$ cat src/rtl/decimator_10x_pkg.sv
// Shared constants, FSM encoding and the default 20-tap Q1.9 lowpass ROM for decimator_10x.
package decimator_10x_pkg;

    localparam int SAMPLE_W     = 8;
    localparam int COEF_W       = 10;
    localparam int BUF_DEPTH    = 32;
    localparam int BUF_AW       = 5;
    localparam int ACC_W        = SAMPLE_W + COEF_W + 5;
    localparam int DEFAULT_TAPS = 20;

    typedef enum logic [1:0] {
        ST_IDLE  = 2'd0,
        ST_MAC   = 2'd1,
        ST_ROUND = 2'd2
    } state_e;

    // Symmetric lowpass, cutoff fs/20, taps sum to exactly 512 (unity DC gain at SHIFT=9).
    // Taps beyond the default length read as zero so TAPS up to 22 stays legal.
    function automatic logic signed [COEF_W-1:0] coef_rom(input logic [BUF_AW-1:0] k);
        logic signed [COEF_W-1:0] h;
        case (k)
            5'd0,  5'd19: h = 10'sd1;
            5'd1,  5'd18: h = 10'sd3;
            5'd2,  5'd17: h = 10'sd7;
            5'd3,  5'd16: h = 10'sd13;
            5'd4,  5'd15: h = 10'sd21;
            5'd5,  5'd14: h = 10'sd30;
            5'd6,  5'd13: h = 10'sd38;
            5'd7,  5'd12: h = 10'sd44;
            5'd8,  5'd11: h = 10'sd49;
            5'd9,  5'd10: h = 10'sd50;
            default:      h = 10'sd0;
        endcase
        return h;
    endfunction

endpackage

$ cat src/rtl/decimator_10x_ring.sv
// 32x8 sample ring: register storage, wrapping write pointer, asynchronous read port.
// One write per wr_vld cycle; reads are combinational and never stall.
module sample_ring_32x8
    import decimator_10x_pkg::*;
(
    input  logic                clk,
    input  logic                rst,
    input  logic                wr_vld,
    input  logic [SAMPLE_W-1:0] wr_dat,
    input  logic [BUF_AW-1:0]   rd_addr,
    output logic [SAMPLE_W-1:0] rd_dat,
    output logic [BUF_AW-1:0]   wp
);

    logic [SAMPLE_W-1:0] mem_q [BUF_DEPTH];
    logic [SAMPLE_W-1:0] mem_d [BUF_DEPTH];
    logic [BUF_AW-1:0]   wp_q;
    logic [BUF_AW-1:0]   wp_d;

    always_comb begin
        mem_d = mem_q;
        wp_d  = wp_q;
        if (wr_vld) begin
            mem_d[wp_q] = wr_dat;
            wp_d        = wp_q + 5'd1;
        end
    end

    always_ff @(posedge clk or posedge rst) begin
        if (rst) begin
            wp_q <= '0;
            for (int i = 0; i < BUF_DEPTH; i++) begin
                mem_q[i] <= '0;
            end
        end else begin
            wp_q  <= wp_d;
            mem_q <= mem_d;
        end
    end

    assign rd_dat = mem_q[rd_addr];
    assign wp     = wp_q;

endmodule

$ cat src/rtl/decimator_10x.sv
// 10x FIR decimator: one TAPS-cycle MAC pass per clk_en over the newest TAPS samples, then round/saturate.
// Latency clk_en->sample_valid is TAPS+2 cycles; no backpressure, a clk_en during a pass is dropped and sets overrun.
module decimator_10x
    import decimator_10x_pkg::*;
#(
    parameter int TAPS  = DEFAULT_TAPS,
    parameter int SHIFT = 9
) (
    input  logic                       clk,
    input  logic                       reset,
    input  logic                       clk_en,
    input  logic                       clk_en_10x,
    input  logic signed [SAMPLE_W-1:0] sample_x0,
    output logic signed [SAMPLE_W-1:0] sample_y0,
    output logic                       sample_valid,
    output logic                       overrun
);

    localparam int PROD_W = SAMPLE_W + COEF_W;
    localparam logic signed [ACC_W:0] RND_BIAS = (ACC_W + 1)'(2 ** (SHIFT - 1));
    localparam logic signed [ACC_W:0] Y_MAX    = (ACC_W + 1)'(127);
    localparam logic signed [ACC_W:0] Y_MIN    = (ACC_W + 1)'(-128);

    state_e                     state_q, state_d;
    logic [BUF_AW-1:0]          base_q, base_d;
    logic [BUF_AW-1:0]          k_q, k_d;
    logic signed [ACC_W-1:0]    acc_q, acc_d;
    logic signed [SAMPLE_W-1:0] y_q, y_d;
    logic                       vld_q, vld_d;
    logic                       ovr_q, ovr_d;

    logic [BUF_AW-1:0]          rd_addr;
    logic [SAMPLE_W-1:0]        rd_dat;
    logic [BUF_AW-1:0]          wp;
    logic signed [SAMPLE_W-1:0] rd_s;
    logic signed [COEF_W-1:0]   coef;
    logic signed [PROD_W-1:0]   prod;
    logic signed [ACC_W:0]      rnd;
    logic signed [ACC_W:0]      shf;
    logic signed [SAMPLE_W-1:0] sat_y;

    sample_ring_32x8 u_ring (
        .clk     (clk),
        .rst     (reset),
        .wr_vld  (clk_en_10x),
        .wr_dat  (sample_x0),
        .rd_addr (rd_addr),
        .rd_dat  (rd_dat),
        .wp      (wp)
    );

    // Tap k reads k samples back from the newest one; 5-bit subtraction wraps the ring.
    assign rd_addr = base_q - k_q;
    assign rd_s    = rd_dat;
    assign coef    = coef_rom(k_q);

    always_comb begin
        prod  = PROD_W'(rd_s) * PROD_W'(coef);
        rnd   = (ACC_W + 1)'(acc_q) + RND_BIAS;
        shf   = rnd >>> SHIFT;
        sat_y = shf[SAMPLE_W-1:0];
        if (shf > Y_MAX) begin
            sat_y = 8'sh7F;
        end else if (shf < Y_MIN) begin
            sat_y = 8'sh80;
        end
    end

    always_comb begin
        state_d = state_q;
        base_d  = base_q;
        k_d     = k_q;
        acc_d   = acc_q;
        y_d     = y_q;
        vld_d   = 1'b0;
        ovr_d   = ovr_q;
        case (state_q)
            ST_IDLE: begin
                if (clk_en) begin
                    state_d = ST_MAC;
                    // Without a same-cycle write the newest sample sits one slot behind wp.
                    base_d  = clk_en_10x ? wp : wp - 5'd1;
                    acc_d   = '0;
                    k_d     = '0;
                end
            end
            ST_MAC: begin
                acc_d = acc_q + ACC_W'(prod);
                k_d   = k_q + 5'd1;
                if (k_q == BUF_AW'(TAPS - 1)) begin
                    state_d = ST_ROUND;
                end
                if (clk_en) begin
                    ovr_d = 1'b1;
                end
            end
            ST_ROUND: begin
                y_d     = sat_y;
                vld_d   = 1'b1;
                state_d = ST_IDLE;
                if (clk_en) begin
                    ovr_d = 1'b1;
                end
            end
            default: begin
                state_d = ST_IDLE;
            end
        endcase
    end

    always_ff @(posedge clk or posedge reset) begin
        if (reset) begin
            state_q <= ST_IDLE;
            base_q  <= '0;
            k_q     <= '0;
            acc_q   <= '0;
            y_q     <= '0;
            vld_q   <= 1'b0;
            ovr_q   <= 1'b0;
        end else begin
            state_q <= state_d;
            base_q  <= base_d;
            k_q     <= k_d;
            acc_q   <= acc_d;
            y_q     <= y_d;
            vld_q   <= vld_d;
            ovr_q   <= ovr_d;
        end
    end

    assign sample_y0    = y_q;
    assign sample_valid = vld_q;
    assign overrun      = ovr_q;

endmodule

$ cat config.mk
export PLATFORM = ihp-sg13g2
export DESIGN_NAME = decimator_10x
export DESIGN_NICKNAME = d
export VERILOG_FILES = /design/src/rtl/decimator_10x_pkg.sv /design/src/rtl/decimator_10x_ring.sv /design/src/rtl/decimator_10x.sv
export SDC_FILE = /design/constraint.sdc
export NUM_CORES = 1
export LEC_CHECK = 0
export ABC_CLOCK_PERIOD_IN_PS = 5700
export BUFFER_PORTS_ARGS = -buffer_cell sg13g2_buf_2
export CAP_MARGIN = 20
export CORE_UTILIZATION = 45
export DETAILED_ROUTE_END_ITERATION = 6
export SLEW_MARGIN = 30
export SYNTH_ARGS = -nofsm -noshare
export SYNTH_HDL_FRONTEND = slang
export SYNTH_HIERARCHICAL = 1
export SYNTH_SLANG_ARGS = --single-unit
$ cat constraint.sdc
create_clock -name clk -period 5.7 [get_ports clk]
set_input_delay 1.425 -clock clk [delete_from_list [all_inputs] [get_ports clk]]
set_output_delay 1.425 -clock clk [all_outputs]
set_load 0.005 [all_outputs]
# ---- Word-level counts from Yosys, hierarchy flattened
# Memory sizes are Yosys's and may differ from the RTL's.
# Cells that the tools add are included.
dict set report totals {
  out_inout_bits 10
  reg_bits 306
  memories 1
  rom_bits 192
  in_bits 12
}
# memory words width rd rd_ports_with_merged_regs write_ports line
set memory_table {}
lappend memory_table {{(no name shown)} 32 6 1 0 0 decimator_10x_pkg.sv:21} ;# case (k)
dict set report classes {
  order_cmp 5
  n_bitwise 2
  eq_ne 5
  n_reduce_logical 8
  n_mul 1
  n_mux 17
  n_addsub 6
}
# cell count
set op_table {}
lappend op_table {{bitwise mux 256 bit} 1}
lappend op_table {{case mux 23 bit (2 select lines)} 1}
lappend op_table {{binary-select mux 8 bit (select 5 bit)} 1}
lappend op_table {{demux 8 bit (select 5 bit)} 1}
lappend op_table {{2-to-1 mux 8 bit} 5}
lappend op_table {{adder 23 x 10 -> 24 bit, second input constant} 1}
lappend op_table {{adder 23 x 18 -> 23 bit} 1}
lappend op_table {{2-to-1 mux 23 bit} 1}
lappend op_table {{multiplier 8 x 10 -> 18 bit} 1}
lappend op_table {{greater-than comparator 15 x 8 -> 1 bit, second input constant} 1}
lappend op_table {{< comparator 15 x 8 -> 1 bit, second input constant} 1}
lappend op_table {{greater-or-equal comparator 6 bit, second input constant} 2}
lappend op_table {{inverter 5 -> 6 bit} 2}
lappend op_table {{adder 5 x 1 -> 5 bit, second input constant} 2}
lappend op_table {{2-to-1 mux 5 bit} 2}
lappend op_table {{case mux 5 bit (2 select lines)} 1}
lappend op_table {{AND reduction 2 bit} 4}
lappend op_table {{< comparator 6 x 1 -> 1 bit, second input constant} 1}
lappend op_table {{equality test 5 bit, second input constant} 1}
lappend op_table {{subtractor 5 x 1 -> 5 bit, second input constant} 1}
lappend op_table {{subtractor 5 bit} 1}
lappend op_table {{2-to-1 mux 2 bit} 2}
lappend op_table {{!= test 2 bit, second input constant} 2}
lappend op_table {{case mux 2 bit (2 select lines)} 1}
lappend op_table {{other kinds (7)} 7}

# ---- Logic depth before layout (Yosys ltp)
# Gate-level depths: netlist of run 1.
dict set report logic_depth {
  word_depth 8
  ltp_mapped 38
  ltp_nobuf 31
}

# ---- Cells and area by module
# Netlist of run 1, hierarchy kept.
# mod n_inst area_per_inst_um2 cells_per_inst
set by_module_without_submodules {}
lappend by_module_without_submodules {sample_ring_32x8 1 23106.3 869}
lappend by_module_without_submodules {decimator_10x 1 11682.1 999}

# ---- Worst setup path after synthesis of run 1
# Ideal clock, no wire load.
dict set report synth_path {
  kind {reg-to-reg}
  startpoint {register k_q[2]}
  endpoint {register acc_q[19]}
  path_slack_ns 1.265
  arrival_ns 4.307
  stages_incl_launch_ff 35
  required_time_ns 5.572
  setup_time_ns 0.128
  period_less_slack_ns 4.435
  cell_sequence {dfrbpq_1 -> buf_8 -> buf_8 -> buf_2 -> buf_1 -> a21oi_1 -> a21oi_1 -> xnor2_1 -> buf_8 -> inv_4 -> nand2_1 -> buf_8 -> nor2_1 -> nor4_1 -> mux4_1 -> buf_1 -> inv_1 -> nor4_2 -> a21oi_2 -> a21o_1 -> a221oi_1 -> xnor2_1 -> a21oi_2 -> o21ai_1 -> buf_4 -> xnor2_1 -> xor2_1 -> xnor2_1 -> nand4_1 -> a21oi_2 -> a21oi_2 -> o21ai_1 -> mux2_1 -> or3_1 -> o21ai_1}
}
dict set report synth_via {
  elab_chain_len 8
  elab_cells_between_ends 9
  cone_classes {add/sub: 2; mul: 1; mux: 4; bitwise: 1; memory: 1}
}
# item line
set synth_lines {}
lappend synth_lines {{start: declaration} decimator_10x.sv:26} ;# logic [BUF_AW-1:0] k_q, k_d;
lappend synth_lines {{start signal: assignment} decimator_10x.sv:123} ;# k_q <= k_d;
lappend synth_lines {{subtractor 5 bit} decimator_10x.sv:53} ;# assign rd_addr = base_q - k_q;
lappend synth_lines {{named net rd_addr[3]} decimator_10x.sv:32} ;# logic [BUF_AW-1:0] rd_addr;
lappend synth_lines {{inverter 5 -> 6 bit (not written as such)} decimator_10x_ring.sv:41} ;# assign rd_dat = mem_q[rd_addr];
lappend synth_lines {{binary-select mux 8 bit (select 5 bit)} decimator_10x_ring.sv:41}
lappend synth_lines {{2-to-1 mux 8 bit (not written as such) (2 in a row)} decimator_10x_ring.sv:41}
lappend synth_lines {{named net rd_dat[5]} decimator_10x.sv:33} ;# logic [SAMPLE_W-1:0] rd_dat;
lappend synth_lines {{multiplier 8 x 10 -> 18 bit} decimator_10x.sv:58} ;# prod = PROD_W'(rd_s) * PROD_W'(coef);
lappend synth_lines {{adder 23 x 18 -> 23 bit} decimator_10x.sv:88} ;# acc_d = acc_q + ACC_W'(prod);
lappend synth_lines {{case mux 23 bit (2 select lines)} decimator_10x.sv:77} ;# case (state_q)
lappend synth_lines {{end signal: assignment} decimator_10x.sv:116} ;# acc_q <= '0;
lappend synth_lines {{end signal: assignment} decimator_10x.sv:124} ;# acc_q <= acc_d;
lappend synth_lines {{end: declaration} decimator_10x.sv:27} ;# logic signed [ACC_W-1:0] acc_q, acc_d;
# The timed path passes the listed nets, and every way through them passes these cells. The select of a mux whose other input is x is not followed.
# A chain may end at the register's enable or synchronous reset.

# ---- Worst setup path after layout of run 1
dict set report layout_path {
  startpoint {register k_q[0]}
  endpoint {register acc_q[21]}
}
# The elaborated chain is that of the path after synthesis.

==> impl_summary.md, run 1 <==
Logic synthesis
The Yosys step of the flow raised 4 warnings. The average instance area after synthesis is 18.6 sq um. Ranked by total cell area, the synthesized netlist is headed by sg13g2_dfrbpq_1 (43%), sg13g2_mux2_1 (16%), sg13g2_mux4_1 (5.5%). The sequential area share after synthesis is roughly 43%. The largest total area in the synthesized netlist belongs to sg13g2_dfrbpq_1.

The post-synthesis instance area is 0.0348 sq mm. Synthesis produced a netlist with a net count of 1880. The post-synthesis cell count is ~1900. The synthesized design contains a little over 300 register bits. The number of unique standard cell types used by synthesis is 41.

Of the post-synthesis cell area, the dominant cell type holds a little over two fifths. The primary flip-flop cell chosen by synthesis mapping is sg13g2_dfrbpq_1.

Setup path
The reg-to-reg critical path endpoint is acc_q[21]. The type of element capturing the critical path is a flip-flop. The worst setup path is launched from a flip-flop.

The cell depth of the worst flop-to-flop path is 29. Along the worst path, the maximum fanout reaches 7. The register-to-register setup slack is ~460 ps.

The largest stage delay on the critical path is about 400 ps. The critical register-to-register path startpoint is k_q[0]. For the worst setup path, the data arrival time is 5380 ps. The data required time of the worst path is a little under 6000 ps. The most frequent cell on the critical path is sg13g2_a21oi_1. The largest individual stage delay along the critical path comes from the cell sg13g2_a221oi_1.

The critical path in this run is classified as flip-flop to flip-flop.

Global routing
The layer flagged by global routing as most heavily used is Metal2. Entering global routing, the biggest net connects 9 pins. Global routing used roughly 14% of the available Metal3 tracks.

The global routing usage summed across all routing layers is ~8.7%. The number of antenna violations at the first check in global routing is 0. The via count of the first global-routing pass came to about 14000. Global routing used less than 1% of the available Metal4 tracks. The first global-routing pass estimated between 100 and 150 mm of wire. The global-route track usage on Metal2 is about 22%. After global routing the overflow that remains totals 0.

Die
The core box area is 0.0766 sq mm. The die area is ~0.098 sq mm. Once the floorplan was initialized, standard cells occupied between 40% and 50% of the core. Measured along the x axis, the die boundary spans 313 microns. Measured along the y axis, the die boundary spans 313 microns. The number of standard-cell rows in the floorplan is 73. The flow inserted 0 tap cells. In this run the count of I/O pins placed on the die edge is 22.

Placed design
Buffers placed on the I/O ports in this run total 21. Detailed placement ended at an HPWL of between 50 and 60 mm. Routability-driven placement finished with a final weighted congestion of 0.503.

Min path
The hold path startpoint is overrun. The min-delay analysis places its worst path in the category flip-flop to flip-flop. For hold timing, the worst endpoint is overrun. Along the worst hold path, the cell count comes to 1.

Clock tree
Buffers inserted to repair hold after CTS numbered 0. After clock tree synthesis, the repair step resized 0 gates. The clock latency of the later-clocked register in the worst-skew pair is between 200 and 300 ps. The clock transition at the registers of the reported paths is roughly 30 ps. The maximum level of the CTS H-tree is 3.

The number of buffers inserted during clock tree synthesis is 48. The tree is rooted in a sg13g2_buf_16. The clock net in this run drives a total of a little over 300 sinks. The maximum clock path buffer count is 3.

The CTS tree is built. Post-CTS timing repair inserted 0 buffers for setup.

Final layout
From synthesis to final layout, the design area changed by 4.74%. In the final layout, the share of cells above drive strength 1 is just over 6%. 0 antenna diodes ended up in the layout. The number of nets in the layout is ~2000.

Routing
The total wire length after detailed routing is 66.0 mm. Dividing the detail-routed wire length by the instance count gives approximately 34 microns. The average vias per placed instance is 7.33. After detailed routing, the number of remaining DRC violations is 0. The detail route stage leaves a number of antenna-violating nets equal to 0. The number of optimization iterations in the first detailed-route pass is 5.

The initial detailed-routing violation count is about 1100. The via count is 14400.

STA
For the pin with the worst max-slew slack, the measured transition is between 700 and 800 ps. The worst setup skew after layout is just over 10 ps. The highest attainable clock frequency is 191 MHz. The max-fanout violation count was 0. The final period demand of the worst path is ~5200 ps. The total count of hold-check failures in the final report was 0.

Setup repair after global routing left no endpoint under its margin. Setup total negative slack on the finished layout was measured at 0 ps. The setup violation total in the final timing report is 0. The worst-case headroom to the max-slew limit is between 70% and 80%. The final-report max-slew violation count came to 0. Of the available clock period, the critical path in the final layout requires about nine tenths.

Run status
The flow ran to the end, and the final reports show no timing, DRC or antenna violations.

Run
Across the run, the number of max-cap violations was 0.
## stage by stage
| stage | std cells | hold slack, ps | util [%] | setup WS, ps | cell area, sq um |
|---|---|---|---|---|---|
| 5_1_grt | 1960 | 292 | 47.6 | 18.6 | 36400 |
| 3_3_place_gp | 1897 | 274 | 44.5 | 286 | 34100 |
| 6_report | 1960 | 280 | 47.6 | 456 | 36400 |
| 4_1_cts | 1948 | 282 | 47.5 | 200 | 36300 |
| 3_5_place_dp | 1897 | 279 | 44.5 | 218 | 34100 |
| 2_1_floorplan | 1868 | 270 | - | 1260 | 34800 |
## synthesized netlist by cell type, types with 38 or more instances
master,n
sg13g2_mux2_1,311
sg13g2_dfrbpq_1,306
sg13g2_nor2_1,129
sg13g2_nand2_1,120
sg13g2_o21ai_1,120
sg13g2_buf_1,97
sg13g2_xnor2_1,88
sg13g2_a21oi_1,83
sg13g2_nand3_1,58
sg13g2_inv_1,51
sg13g2_mux4_1,50
sg13g2_buf_8,45
sg13g2_nand2b_1,38
## layer usage
layer | up-vias | wire length, microns
Metal5 | - | 17
Metal4 | 5 | 2830
Metal3 | 439 | 29100
Metal2 | 6899 | 34100
Metal1 | 7019 | -
## sequential cells by signal (all words and copies together), names as in the netlist
signal        cells
u_ring/mem_q    256
acc_q            23
sample_y0         8
base_q            5
k_q               5
u_ring/wp         5
state_q           2
overrun           1
sample_valid      1
## layout make-up
| type | count | area [sq um] |
|---|---|---|
| multi-input combinational | 1323 | 17100 |
| clock inverter | 1 | 5.44 |
| inverter | 56 | 323 |
| timing repair buffer | 224 | 1760 |
| fill | 4264 | 40100 |
| clock buffer | 50 | 2270 |
| sequential | 306 | 15000 |
## how the worst max path moves through the flow
| stage | from | to | depth (start not counted) |
|---|---|---|---|
| 2_1_floorplan | k_q[2] | acc_q[19] | 34 |
| 3_3_place_gp | k_q[0] | acc_q[18] | 29 |
| 3_5_place_dp | k_q[0] | acc_q[18] | 29 |
| 4_1_cts | k_q[0] | acc_q[18] | 29 |
| 5_1_grt | k_q[0] | acc_q[21] | 33 |
| 6_report | k_q[0] | acc_q[21] | 29 |
## kinds of logic (layout without fill, tap and decap cells)
family / Yosys count / after routing / share of synthesized area [%]
AO/OA/AOI/OAI: 290 / 290 / 8.51
XOR/XNOR: 111 / 111 / 4.63
buffers and inverters: 239 / 331 / 7.77
flip-flops: 306 / 306 / 43.1
multiplexers: 361 / 361 / 21.7
AND/OR/NAND/NOR: 561 / 561 / 14.3
## worst max-delay path, delay by kind of cell, from the launching register on
| kind | cells | cell delay [ps] |
|---|---|---|
| XOR/XNOR | 2 | 610 |
| AND/OR/NAND/NOR | 9 | 1500 |
| AO/OA/AOI/OAI | 13 | 1860 |
| buffers and inverters | 4 | 640 |
| multiplexers | 1 | 290 |
| flip-flops | 1 | 190 |
## cell usage in the layout (no fill, tap or decap), types with 32 or more instances in the layout
cell	synthesis	final
sg13g2_mux2_1	311	311
sg13g2_dfrbpq_1	306	306
sg13g2_buf_1	97	185
sg13g2_nor2_1	129	129
sg13g2_nand2_1	120	120
sg13g2_o21ai_1	120	120
sg13g2_xnor2_1	88	88
sg13g2_a21oi_1	83	83
sg13g2_nand3_1	58	58
sg13g2_inv_1	51	51
sg13g2_buf_16	3	50
sg13g2_mux4_1	50	50
sg13g2_nand2b_1	38	38
sg13g2_a21o_1	33	33
sg13g2_nor3_1	33	33
sg13g2_buf_2	13	33
sg13g2_nor2b_1	32	32
Power of run 1 is not shown: default switching activity piles up to over one toggle a cycle in this logic, so the estimate is an artifact.
==> inputs of run 2 (changes only) <==
--- a/config.mk
+++ b/config.mk
@@ -6,4 +6,5 @@
 export NUM_CORES = 1
 export LEC_CHECK = 0
+export ABC_AREA = 1
 export ABC_CLOCK_PERIOD_IN_PS = 5700
 export BUFFER_PORTS_ARGS = -buffer_cell sg13g2_buf_2
==> constraint.sdc (replaced) <==
create_clock -name clk -period 5.7 [get_ports clk]
set_input_delay 0.855 -clock clk [delete_from_list [all_inputs] [get_ports clk]]
set_output_delay 0.855 -clock clk [all_outputs]
set_load 0.005 [all_outputs]
==> impl_summary.md, run 2 <==
Routing
Using the TritonRoute via totals, the vias-per-cell ratio works out to slightly above 6. The total wire length after detailed routing is ~64 mm. The Metal4 wire length is around 1.9 mm. The average wire length per cell after detail routing is around 26 microns. The remaining number of nets flagged by the antenna check after routing is 0. The number of optimization iterations in the first detailed-route pass is 5. The Metal3 routed wirelength is approximately 30 mm. The initial detailed-routing violation count is around 840. The count of unresolved DRC violations after routing is 0. For this block, wires on Metal2 add up to 32.3 mm. The via count is roughly 16000.

Logic synthesis
The post-synthesis instance area is roughly 0.033 sq mm. The post-synth net total is around 2300. The yosys synthesis warning count is 4. By count the netlist is led by sg13g2_nand2_1 (570), sg13g2_o21ai_1 (309), sg13g2_dfrbpq_1 (306), sg13g2_nand3_1 (205), sg13g2_inv_1 (161). Sorting the synthesized cells by area gives the leading types as sg13g2_dfrbpq_1 (45%), sg13g2_nand2_1 (12%), sg13g2_o21ai_1 (8.4%). The primary flip-flop cell chosen by synthesis mapping is sg13g2_dfrbpq_1.

The sequential area share after synthesis is a little under half. Of all cell types, the one taking the most synthesized area is sg13g2_dfrbpq_1. Synthesis instantiated 35 different standard cells from the library. After technology mapping, the gate count stands at 2323. Counting flops and latches in the post-synthesis netlist gives just over 300. Yosys instantiated no cell more often than sg13g2_nand2_1. The average instance in the mapped netlist occupies 14.3 sq um. The area share of the largest cell type after synthesis is about 45%.

Clock tree
The maximum level of the CTS H-tree is 3. The clock reaches the later pin of the worst-skew pair after 320 ps. The cell sitting at the root of the clock tree is a sg13g2_buf_8. The CTS tree is built. The number of clock sinks seen by CTS is 306. The quantity of hold-fixing buffers added after cts is 0. Clock tree synthesis inserted a total of 48 buffers. The maximum clock path buffer count is 3. The clock transition at the registers of the reported paths is approximately 30 ps.

Die
The die height is 307 microns. The design received a total of 0 well taps at floorplan. The initial utilization of the core area, before any placement, comes to a little under half. After floorplanning, the core was sized to cover roughly 0.073 sq mm. The number of standard-cell rows in the floorplan is 71. The horizontal die dimension is between 300 and 400 microns. The die covers about 0.094 sq mm. The number of I/O pins is 22.

Final layout
Summing all multi-input logic gate instances after layout gives between 0.015 and 0.02 sq mm. Of the cells placed in the final design, the portion with a size suffix greater than 1 is between 8 and 9%. In the layout the commonest cells are sg13g2_nand2_1 (570), sg13g2_o21ai_1 (309), sg13g2_dfrbpq_1 (306).

The register area is about 0.015 sq mm. The library cell used most frequently in the layout, excluding fill and tap cells, is sg13g2_nand2_1. The number of flip-flops in the largest register is around 260. The register with the most flip-flops in the final layout is u_ring/mem_q. The synthesis-to-layout area growth is 6.23%. The number of nets in the layout is approximately 2500. Once layout is done, the placed cells without fillers occupy ~0.035 sq mm. The count of antenna diodes in the layout is 0.

Fill cells in the final layout number 4400.

Setup path
The last element of the critical path is acc_q[21]. The worst setup path is of the flip-flop to flip-flop kind. The cell with the largest stage delay on the worst path is sg13g2_buf_1. The cell depth of the worst flop-to-flop path is between 40 and 50. For the worst setup path, the data arrival time is 5250 ps.

The reg-to-reg critical path endpoint is acc_q[21]. The largest driver fanout on the critical path is 8. The register-to-register setup slack is around 650 ps. The largest stage delay on the critical path is between 200 and 250 ps. The type of element capturing the critical path is a flip-flop.

The first element of the critical path is k_q[1]. The startpoint kind of the worst setup timing path is a flip-flop. Data on the critical path is required at its endpoint by just under 6000 ps. In this run the critical register-to-register path is launched from k_q[1].

Global routing
The largest net degree at the start of global routing is 9. The total congestion overflow is 0. The global routing usage summed across all routing layers is 8.90%.

The first-pass GRT wire length is around 100 mm. The number of antenna violations at the first check in global routing is 0. The via count of the first global-routing pass is 15700.

Placed design
The standard cell area after detailed placement is around 0.033 sq mm. The weighted congestion reported at the end of routability-driven placement is between 0.4 and 0.5. The number of port buffers is 21. The HPWL after detailed placement is 48.8 mm.

Min path
The class of the tightest hold or removal check is flip-flop to flip-flop. The hold path startpoint is overrun.

STA
The transition at the pin with the smallest max-transition slack is between 1000 and 1500 ps. The final-report max-slew violation count came to 0. In this run the tightest slew margin relative to its limit is about 55%.

For the final routed database, the setup TNS stands at 0 ps. The total count of hold-check failures in the final report came to 0. Of the available clock period, the critical path in the final layout requires slightly below 90%. The max-fanout violation count is 0. The final worst hold slack is 284 ps. For the final database, setup skew stands at roughly 10 ps. For this run, the top clock speed supported by timing is 198 MHz. The setup violation total in the final timing report is 0. Setup repair after global routing left no endpoint under its margin. The final period demand of the worst path is just over 5000 ps.

Run
Max-cap violations in this run came to 0.

Run status
The run finished with clean final reports.
run 2: changes by cell type after synthesis, moves of 23 or more:
cell             delta
sg13g2_nand2b_1    +60
sg13g2_nand2_1    +450
sg13g2_a21o_1      -26
sg13g2_o21ai_1    +189
sg13g2_nand2_2     +74
sg13g2_inv_1      +110
sg13g2_buf_1       -62
sg13g2_mux4_1      -50
sg13g2_nand3_1    +147
sg13g2_mux2_1     -311
sg13g2_buf_8       -25
sg13g2_or2_1       -24
sg13g2_a221oi_1    -23
sg13g2_buf_4       +26
run 2: timing repair:
item                       CTS  global route
setup buffers                0             1
gates resized for setup      0             0
setup endpoints to repair    0             2
hold endpoints to repair     0             0
run 2: critical path: cells and delay by family (launching register included):
family	cells	cell delay (ps)
compound gates	2	250
xor+xnor	10	1410
buf+inv	9	1270
simple gates	23	1820
flops	1	180
run 2: cells by family (layout without fill, tap and decap cells):
group	count (synthesis)	after routing	synth area share (%)
flops	306	306	45.2
simple gates	1195	1195	30.0
compound gates	409	409	11.4
buf+inv	313	487	9.03
xor+xnor	100	100	4.37
run 2: metrics by stage:
step                      cells  worst slack, ps  util, %
after floorplan            2323              229        -
after global placement     2446              640     45.5
after detailed placement   2446              579     45.5
after CTS                  2496              578     48.4
after global routing       2497             84.0     48.4
final                      2497              651     48.4
run 2: worst min path at each step:
stage	to	slack, ps	cells after the start
after floorplan	acc_q[0]	260	2
after global placement	acc_q[0]	270	2
after detailed placement	overrun	280	1
after CTS	overrun	290	1
after global routing	u_ring/mem_q[165]	300	2
final	overrun	280	1
run 2: routing by layer:
layer	GRT usage [%]	vias up	share of wire, %
Metal5	0	-	0.056
Metal2	21.1	7196	51
Metal1	-	8063	-
Metal4	0.0949	4	3.0
Metal3	15.0	304	46
run 2: area by class of cell:
class	count	share of cell area, %
Sequential cell	306	42.5
Multi-Input combinational cell	1704	43.1
Timing Repair Buffer	257	5.46
Inverter	180	3.03
Clock buffer	50	5.88
Power of run 2 is left out for the same reason.
==> inputs of run 3 (changes only) <==
Settings changed: CORE_UTILIZATION 45 to 55, CTS_BUF_LIST set to sg13g2_buf_8 sg13g2_buf_16, PLACE_DENSITY set to 0.76.
==> impl_summary.md, run 3 (synthesis results as in run 2) <==
Run status
The run finished with clean final reports.

Routing
The first detailed-routing pass ran for 5 iterations. Using the TritonRoute via totals, the vias-per-cell ratio works out to about 6.3. In this run, the number of DRC markers left after iteration 0 of detailed routing was between 800 and 900. The total wire length after detailed routing is between 60 and 70 mm. The average wire length per cell after detail routing is 25.0 microns. The remaining number of nets flagged by the antenna check after routing is 0. The via count is 15800.

For this run, design rule violations remaining after detail routing come to 0.

Die
The die covers a little under 0.08 sq mm. The number of I/O pins is 22. Once the floorplan was initialized, standard cells occupied roughly 56% of the core.

The total area inside the core boundary comes to around 0.059 sq mm. The flow inserted 0 tap cells. The floorplan step set the die width to ~280 microns. The die height is between 200 and 300 microns. Row generation in the floorplan step produced 64 rows.

Final layout
The count of antenna diodes in the layout is 0. The register name with the most flops is u_ring/mem_q. The area growth from synthesis to layout is 6.20%.

In the layout the commonest cells are sg13g2_nand2_1 (570), sg13g2_o21ai_1 (309), sg13g2_dfrbpq_1 (306). The fraction of layout cells with a size suffix above 1 is 8.21%. In the final design database the tool counted between 2000 and 3000 nets. The layout has approximately 3200 filler cells. The register with the most flip-flops in the layout has ~260 of them. Leaving out fill and tap cells, the most frequent cell in the layout is sg13g2_nand2_1.

STA
The worst-case headroom to the max-slew limit is between 50% and 60%. For the pin with the worst max-slew slack, the measured transition is between 1000 and 1500 ps. The post-route clock period utilization is just under 90%.

The final-report max-slew violation count is 0. The setup violation total in the final timing report is 0. The final period demand of the worst path is 5040 ps. Summed over all failing endpoints, the final setup total negative slack is 0 ps. The highest attainable clock frequency is about 200 MHz. Setup repair after global routing left no endpoint under its margin. Between clock sinks in the finished design, the worst skew comes to between 10 and 15 ps. The total count of hold-check failures in the final report is 0.

The max-fanout violation count came to 0.

Global routing
The global routing usage summed across all routing layers is 10.4%. The total congestion overflow is 0. The first global-routing pass estimated ~100 mm of wire. The via count of the first global-routing pass came to approximately 16000. Entering global routing, the biggest net connects 9 pins. The number of antenna violations at the first check in global routing is 0.

Run
Across the run, the number of max-cap violations was 0.

Clock tree
The number of clock sinks seen by CTS is 306. The quantity of hold-fixing buffers added after cts is 0. The clock latency of the later-clocked register in the worst-skew pair is between 300 and 400 ps. After clock tree synthesis, the clock-pin slew on the worst setup and hold paths is 20 ps. The clock root buffer is sg13g2_buf_8. No sink is reached through more buffers than the 3 on the longest clock path. TritonCTS built the clock tree.

Clock tree synthesis inserted a total of 48 buffers. The H-tree was split into 3 levels.

Setup path
The cell with the largest stage delay on the worst path is sg13g2_buf_1. STA classifies the critical path startpoint as a flip-flop. For the worst setup path, the data arrival time is roughly 5200 ps. The type of element capturing the critical path is a flip-flop. The worst setup path is of the flip-flop to flip-flop kind. Of all nets on the critical path, the largest fanout is 8. The data required time of the worst path is just under 6000 ps. The most frequent cell on the critical path is sg13g2_nand2_2.

For this run, the slowest stage of the critical path takes between 200 and 300 ps.

Placed design
Detailed placement ended at an HPWL of around 48 mm. During placement, the flow inserted port buffers numbering 21. The weighted congestion reported at the end of routability-driven placement is about 0.47.

Min path
The min-delay analysis places its worst path in the category flip-flop to flip-flop.
-- run 3: cell count changes in the layout (fill, tap and decap cells not counted), sizes merged --
cell | previous run | this run
buf | 307 | 306
-- run 3: path summary, 6_finish.rpt --
check	slack, ps	depth (start not counted)	endpoint	start
max	660	48	acc_q[22]	k_q[1]
min	280	1	overrun	overrun
max reg2reg	660	48	acc_q[22]	k_q[1]
min reg2reg	280	1	overrun	overrun
max in group asynchronous	3540	7	u_ring/mem_q[57]	reset
min in group asynchronous	940	2	acc_q[8]	reset
-- run 3: final cells by class --
cell class	count	area (sq um)	area share, %
Multi-Input combinational cell	1704	15200	43.1
Inverter	180	1070	3.03
Sequential cell	306	15000	42.5
Timing Repair Buffer	256	1910	5.43
Clock buffer	50	2070	5.88
-- run 3: repair_timing --
action,in CTS,in global routing
setup buffers,0,1
resized for setup,0,0
hold endpoints to repair,0,0
setup endpoints to repair,0,5
-- run 3: per-layer routing --
| layer | wire length [microns] | part of all wire (%) | up-vias | track usage, % |
|---|---|---|---|---|
| Metal4 | 2450 | 3.9 | 8 | 0.120 |
| Metal5 | 102 | 0.16 | - | 0.0532 |
| Metal2 | 32400 | 52 | 7321 | 25.8 |
| Metal3 | 27600 | 44 | 459 | 16.6 |
| Metal1 | - | - | 8051 | - |
-- run 3: through the flow --
| step | instances | utilization, % | hold slack (ps) | worst slack [ps] | instance area (sq um) |
|---|---|---|---|---|---|
| 6_report | 2496 | 59.4 | 282 | 656 | 35200 |
| 3_5_place_dp | 2445 | 55.8 | 276 | 465 | 33100 |
| 4_1_cts | 2495 | 59.3 | 286 | 455 | 35200 |
| 2_1_floorplan | 2323 | - | 261 | 229 | 33200 |
| 5_1_grt | 2496 | 59.4 | 299 | 76.1 | 35200 |
| 3_3_place_gp | 2445 | 55.8 | 271 | 745 | 33100 |
-- run 3: critical path, delay by kind of cell (launching register included) --
family / cells / cell delay [ps]
AOI/OAI and AO/OA: 1 / 110
DFF: 1 / 190
xor gates and xnor gates: 8 / 1110
and+or+nand+nor: 32 / 2460
buffers and inverters: 7 / 1060
Power of run 3 is left out for the same reason.
